## src/rtl/gpu_fill_rect_pkg.sv

```systemverilog
// Shared constants and types for the rectangle fill engine and its neighbours
// (the line engine reuses the pixel bus struct).
package gpu_fill_rect_pkg;

    localparam int GPU_WIDTH_BITS   = 10;
    localparam int GPU_HEIGHT_BITS  = 9;
    localparam int GPU_CHANNEL_BITS = 8;
    localparam int GPU_SCREEN_W     = 640;
    localparam int GPU_SCREEN_H     = 480;

    typedef enum logic [1:0] {
        ST_IDLE  = 2'd0,
        ST_SETUP = 2'd1,
        ST_FILL  = 2'd2,
        ST_DONE  = 2'd3
    } fill_state_t;

    typedef struct packed {
        logic [GPU_WIDTH_BITS-1:0]   x;
        logic [GPU_HEIGHT_BITS-1:0]  y;
        logic [GPU_CHANNEL_BITS-1:0] r;
        logic [GPU_CHANNEL_BITS-1:0] g;
        logic [GPU_CHANNEL_BITS-1:0] b;
    } pixel_t;

endpackage

```

## src/rtl/gpu_fill_rect_bounds.sv

```systemverilog
// Combinational corner ordering and screen clipping for the fill engine.
// empty flags a rectangle that starts entirely off-screen.
module gpu_fill_rect_bounds
    import gpu_fill_rect_pkg::*;
#(
    parameter int WIDTH_BITS  = GPU_WIDTH_BITS,
    parameter int HEIGHT_BITS = GPU_HEIGHT_BITS,
    parameter int SCREEN_W    = GPU_SCREEN_W,
    parameter int SCREEN_H    = GPU_SCREEN_H
) (
    input  logic [WIDTH_BITS-1:0]  x1,
    input  logic [HEIGHT_BITS-1:0] y1,
    input  logic [WIDTH_BITS-1:0]  x2,
    input  logic [HEIGHT_BITS-1:0] y2,
    output logic [WIDTH_BITS-1:0]  xmin,
    output logic [WIDTH_BITS-1:0]  xmax,
    output logic [HEIGHT_BITS-1:0] ymin,
    output logic [HEIGHT_BITS-1:0] ymax,
    output logic                   empty
);

    localparam logic [WIDTH_BITS-1:0]  X_LIM = WIDTH_BITS'(SCREEN_W - 1);
    localparam logic [HEIGHT_BITS-1:0] Y_LIM = HEIGHT_BITS'(SCREEN_H - 1);

    logic [WIDTH_BITS-1:0]  x_hi;
    logic [HEIGHT_BITS-1:0] y_hi;

    always_comb begin
        xmin  = (x1 < x2) ? x1 : x2;
        x_hi  = (x1 < x2) ? x2 : x1;
        ymin  = (y1 < y2) ? y1 : y2;
        y_hi  = (y1 < y2) ? y2 : y1;
        xmax  = (x_hi > X_LIM) ? X_LIM : x_hi;
        ymax  = (y_hi > Y_LIM) ? Y_LIM : y_hi;
        empty = (xmin > X_LIM) || (ymin > Y_LIM);
    end

endmodule

```

## src/rtl/gpu_fill_rect.sv

```systemverilog
// Rectangle fill engine: latches a fill command, then emits one pixel write
// per valid/ready handshake in raster order, and pulses finished_o when done.
module gpu_fill_rect
    import gpu_fill_rect_pkg::*;
#(
    parameter int WIDTH_BITS   = GPU_WIDTH_BITS,
    parameter int HEIGHT_BITS  = GPU_HEIGHT_BITS,
    parameter int CHANNEL_BITS = GPU_CHANNEL_BITS,
    parameter int SCREEN_W     = GPU_SCREEN_W,
    parameter int SCREEN_H     = GPU_SCREEN_H
) (
    input  logic                    clk,
    input  logic                    n_rst,
    input  logic                    run_i,
    input  logic [WIDTH_BITS-1:0]   x1_i,
    input  logic [HEIGHT_BITS-1:0]  y1_i,
    input  logic [WIDTH_BITS-1:0]   x2_i,
    input  logic [HEIGHT_BITS-1:0]  y2_i,
    input  logic [CHANNEL_BITS-1:0] r_i,
    input  logic [CHANNEL_BITS-1:0] g_i,
    input  logic [CHANNEL_BITS-1:0] b_i,
    output logic [WIDTH_BITS-1:0]   px_x_o,
    output logic [HEIGHT_BITS-1:0]  px_y_o,
    output logic [CHANNEL_BITS-1:0] px_r_o,
    output logic [CHANNEL_BITS-1:0] px_g_o,
    output logic [CHANNEL_BITS-1:0] px_b_o,
    output logic                    px_valid_o,
    input  logic                    px_ready_i,
    output logic                    busy_o,
    output logic                    finished_o
);

    fill_state_t             state_reg;
    logic [WIDTH_BITS-1:0]   x1_reg, x2_reg, xmin_reg, xmax_reg, x_reg;
    logic [HEIGHT_BITS-1:0]  y1_reg, y2_reg, ymax_reg, y_reg;
    logic [CHANNEL_BITS-1:0] r_reg, g_reg, b_reg;
    logic                    px_valid_reg;
    logic                    finished_reg;

    logic [WIDTH_BITS-1:0]   bnd_xmin, bnd_xmax;
    logic [HEIGHT_BITS-1:0]  bnd_ymin, bnd_ymax;
    logic                    bnd_empty;

    gpu_fill_rect_bounds #(
        .WIDTH_BITS  (WIDTH_BITS),
        .HEIGHT_BITS (HEIGHT_BITS),
        .SCREEN_W    (SCREEN_W),
        .SCREEN_H    (SCREEN_H)
    ) u_bounds (
        .x1    (x1_reg),
        .y1    (y1_reg),
        .x2    (x2_reg),
        .y2    (y2_reg),
        .xmin  (bnd_xmin),
        .xmax  (bnd_xmax),
        .ymin  (bnd_ymin),
        .ymax  (bnd_ymax),
        .empty (bnd_empty)
    );

    always_ff @(posedge clk or negedge n_rst) begin
        if (!n_rst) begin
            state_reg    <= ST_IDLE;
            x1_reg       <= '0;
            y1_reg       <= '0;
            x2_reg       <= '0;
            y2_reg       <= '0;
            r_reg        <= '0;
            g_reg        <= '0;
            b_reg        <= '0;
            xmin_reg     <= '0;
            xmax_reg     <= '0;
            ymax_reg     <= '0;
            x_reg        <= '0;
            y_reg        <= '0;
            px_valid_reg <= 1'b0;
            finished_reg <= 1'b0;
        end else begin
            case (state_reg)
                ST_IDLE: begin
                    finished_reg <= 1'b0;
                    if (run_i) begin
                        x1_reg    <= x1_i;
                        y1_reg    <= y1_i;
                        x2_reg    <= x2_i;
                        y2_reg    <= y2_i;
                        r_reg     <= r_i;
                        g_reg     <= g_i;
                        b_reg     <= b_i;
                        state_reg <= ST_SETUP;
                    end
                end
                ST_SETUP: begin
                    if (bnd_empty) begin
                        finished_reg <= 1'b1;
                        state_reg    <= ST_DONE;
                    end else begin
                        xmin_reg     <= bnd_xmin;
                        xmax_reg     <= bnd_xmax;
                        ymax_reg     <= bnd_ymax;
                        x_reg        <= bnd_xmin;
                        y_reg        <= bnd_ymin;
                        px_valid_reg <= 1'b1;
                        state_reg    <= ST_FILL;
                    end
                end
                ST_FILL: begin
                    // Counters only move on a handshake so a stalled pixel stays put.
                    if (px_valid_reg && px_ready_i) begin
                        if (x_reg < xmax_reg) begin
                            x_reg <= x_reg + WIDTH_BITS'(1);
                        end else if (y_reg < ymax_reg) begin
                            x_reg <= xmin_reg;
                            y_reg <= y_reg + HEIGHT_BITS'(1);
                        end else begin
                            px_valid_reg <= 1'b0;
                            finished_reg <= 1'b1;
                            state_reg    <= ST_DONE;
                        end
                    end
                end
                ST_DONE: begin
                    finished_reg <= 1'b0;
                    state_reg    <= ST_IDLE;
                end
                default: begin
                    px_valid_reg <= 1'b0;
                    finished_reg <= 1'b0;
                    state_reg    <= ST_IDLE;
                end
            endcase
        end
    end

    assign px_x_o     = x_reg;
    assign px_y_o     = y_reg;
    assign px_r_o     = r_reg;
    assign px_g_o     = g_reg;
    assign px_b_o     = b_reg;
    assign px_valid_o = px_valid_reg;
    assign finished_o = finished_reg;
    assign busy_o     = (state_reg != ST_IDLE);

endmodule

```

## config.mk

```make
export PLATFORM = ihp-sg13g2
export DESIGN_NAME = gpu_fill_rect
export DESIGN_NICKNAME = d
export VERILOG_FILES = /design/src/rtl/gpu_fill_rect_pkg.sv /design/src/rtl/gpu_fill_rect_bounds.sv /design/src/rtl/gpu_fill_rect.sv
export SDC_FILE = /design/constraint.sdc
export NUM_CORES = 1
export LEC_CHECK = 0
export ABC_AREA = 1
export ABC_CLOCK_PERIOD_IN_PS = 2220
export BUFFER_PORTS_ARGS = -buffer_cell sg13g2_buf_2
export CAP_MARGIN = 25
export CORE_MARGIN = 24
export CORE_UTILIZATION = 45
export CTS_CLUSTER_SIZE = 8
export DETAILED_ROUTE_END_ITERATION = 16
export PLACE_DENSITY_LB_ADDON = 0.15
export SLEW_MARGIN = 20
export SYNTH_ARGS = -nofsm -noshare
export SYNTH_HDL_FRONTEND = slang
export SYNTH_HIERARCHICAL = 1
export SYNTH_SLANG_ARGS = --single-unit
```

## constraint.sdc

```tcl
create_clock -name clk -period 2.22 [get_ports clk]
set_input_delay 0.444 -clock clk [delete_from_list [all_inputs] [get_ports clk]]
set_output_delay 0.444 -clock clk [all_outputs]
set_load 0.02 [all_outputs]
```

==> results.md <==
- Run status: finished, violations left
- Violated checks: fanout limit
- Min Clock Period, post-route: 2.015 ns
- Ratio of final minimum period to clock period: 90.75%
- Number of detailed-routing iterations run before antenna repair: 4
- Inserted tap cell count: 0
- Final-stage net count: 977
- Summed negative setup slack over all endpoints: 0 ns
- Maximum number of pins on one net before global-route repair: 17
- Synthesis Warnings: 4
- Average instance area after synthesis: 15.68 µm²
- Die Area: 0.04278 mm²
- Fmax: 496.4 MHz
- Via density per instance: 5.517
- Area growth syn-to-layout: 23.55%
- Starting Density: 46.25%
- Number of distinct library cell variants in the gate-level netlist after synthesis: 25
- Max-cap violations: 0
- Flip-flop and latch count after synthesis: 114
- ANT cells: 0
- Number of filler instances in the final layout: 1,348
- Area of the mapped netlist: 0.01135 mm²
- Worst-Margin Slew: 0.2841 ns
- Net count after synthesis: 790
- Maximum level of the CTS H-tree: 5
- Final routed DRC violation total: 0
- Number of sinks handled by clock tree synthesis: 114
- Clock Pin Slew Worst Setup and Hold Paths: 0.03 ns
- Sequential area share after synthesis: 49.19%
- Max Fanout on Critical Path: 8
- Detail Route Metal4 WL: 443 µm
- Routed wire per std cell: 23.62 µm
- Core box area: 0.02455 mm²
- Class of the tightest hold or removal check: primary input to flop
- Initial detailed-routing violation count: 218
- Die outline height: 206.8 µm
- Dpl hpwl: 17,190 µm
- Metal2 wire length: 10,160 µm
- Critical path startpoint category: flop
- Max-fanout violation count: 1
- Num rows: 41
- GRT Total Usage: 6.996%
- Final hold viol count: 0
- Via count of the first global-routing pass: 5,505
- Count of input and output buffers: 111
- Layout cell share with drive strength beyond 1: 22.21%
- Vias: 5,092
- Commonest cells after routing, fill and taps aside: nand2_1 (180), buf_2 (122), dfrbpq_1 (114)
- Post-Route WL: 21,800 µm
- Total grt overflow: 0
- Relative slew slack: 88.67%
- Number of buffers added by the clock tree synthesis step: 49
- Post-synthesis instance total: 724
- Endpoint required time on the critical path: 2.47 ns
- Clk buf depth: 3
- Sort of element at the end of the critical path: flop
- Worst hold slack: 0.2719 ns
- Total setup violations reported at the end of the flow: 0
- Clock Root Buffer: buf_8
- Clock skew after layout: 0.006592 ns
- Setup Crit Path Kind: flop to flop
- First-pass GRT wire length: 34,380 µm
- Final Max Slew Viols: 0
- Number of routed nets with antenna violations: 0
- Die extent in x: 206.8 µm
- Data arrival at the endpoint of the critical path: 2.27 ns
- Total I/O pin count: 112
- Final Wtd Congestion: 0.5707
- CTS tree: done
- Most common cell after layout, fill and taps aside: nand2_1
- Number of antenna violations at the first check in global routing: 0
- Metal3 wire len: 11,200 µm
- Source-to-sink clock delay at the later pin of the worst-skew pair: 0.37 ns
==> kinds of logic after synthesis <==
| group | count (synthesis) | share of synthesized area, % |
|---|---|---|
| AOI/OAI and AO/OA | 87 | 7.234 |
| muxes | 75 | 11.99 |
| xor gates and xnor gates | 14 | 1.790 |
| buffers and inverters | 111 | 7.223 |
| DFF | 114 | 49.19 |
| and+or+nand+nor | 323 | 22.58 |
==> through the flow <==
| step | worst slack (ns) | cell area (µm²) | utilization [%] | cells |
|---|---|---|---|---|
| after floorplan | 0.4808 | 11350 | - | 724 |
| after global placement | 0.2172 | 12400 | 50.50 | 857 |
| after detailed placement | 0.1338 | 12400 | 50.50 | 857 |
| after CTS | 0.1172 | 13980 | 56.93 | 920 |
| after global routing | -0.01862 | 14030 | 57.15 | 923 |
| final | 0.2055 | 14030 | 57.15 | 923 |
==> synthesized netlist by cell type <==
cell / instances / share of area, %
nand2_1: 180 / 12
dfrbpq_1: 114 / 49
mux2_1: 75 / 12
inv_1: 71 / 3.4
nor2_1: 47 / 3.0
nand3_1: 39 / 3.1
o21ai_1: 37 / 3.0
a21oi_1: 34 / 2.7
nand2_2: 18 / 1.7
buf_1: 16 / 1.0
nand2b_1: 16 / 1.3
a22oi_1: 15 / 1.4
nor2b_1: 12 / 0.96
xnor2_1: 12 / 1.5
buf_4: 7 / 0.89
inv_2: 7 / 0.45
buf_8: 5 / 1.0
buf_2: 4 / 0.32
nor2_2: 4 / 0.38
nor3_1: 4 / 0.32
nand4_1: 2 / 0.19
xor2_1: 2 / 0.26
a221oi_1: 1 / 0.13
inv_4: 1 / 0.096
nor4_1: 1 / 0.096
==> final cells by class <==
| type | instances | area [µm²] | area share (%) |
|---|---|---|---|
| flip-flops and latches | 114 | 5585 | 39.81 |
| multi-input cells | 499 | 4953 | 35.31 |
| clock buffers | 49 | 1504 | 10.72 |
| repair buffers | 168 | 1462 | 10.42 |
| inverters | 79 | 448.2 | 3.195 |
| clock inverters | 14 | 76.20 | 0.5432 |
==> layer usage <==
| metal | vias to the layer above | track usage, % |
|---|---|---|
| Metal3 | 96 | 13.02 |
| Metal5 | - | 0 |
| Metal2 | 2185 | 15.10 |
| Metal1 | 2809 | - |
| Metal4 | 2 | 0 |
==> worst max-delay path, stage by stage, from the launching register on <==
cell	delay [ns]
dfrbpq_1	0.20
inv_1	0.05
nor2_1	0.04
nor2_1	0.06
nand2_1	0.06
nand2_1	0.04
nand2_1	0.04
nand2_1	0.04
nand2_1	0.05
nand2_1	0.04
nand2_1	0.05
nand2_1	0.04
nand2_2	0.08
nand2_2	0.07
buf_1	0.16
buf_2	0.15
buf_1	0.15
buf_1	0.18
nand2_1	0.08
o21ai_1	0.08
nand2_1	0.09
nand2_1	0.06
nand2_1	0.06
nand2_1	0.03
==> worst paths after layout <==
path / from / end / slack, ns / depth (start not counted)
max: x2_reg[2] / px_x_o[0] / 0.21 / 23
min: x2_i[1] / x2_reg[1] / 0.27 / 2
max reg2reg: x2_reg[2] / px_x_o[0] / 0.21 / 23
min reg2reg: finished_o / finished_o / 0.29 / 2
max in group asynchronous: n_rst / y1_reg[2] / 1.25 / 4
min in group asynchronous: n_rst / xmax_reg[3] / 0.30 / 1
==> timing repair <==
item,in CTS,in global routing
hold endpoints to repair,0,0
hold buffers,0,0
setup buffers,0,3
gates resized for setup,0,10
setup endpoints to repair,0,25
Power is not shown: default switching activity piles up to over one toggle a cycle in this logic, so the estimate is an artifact.
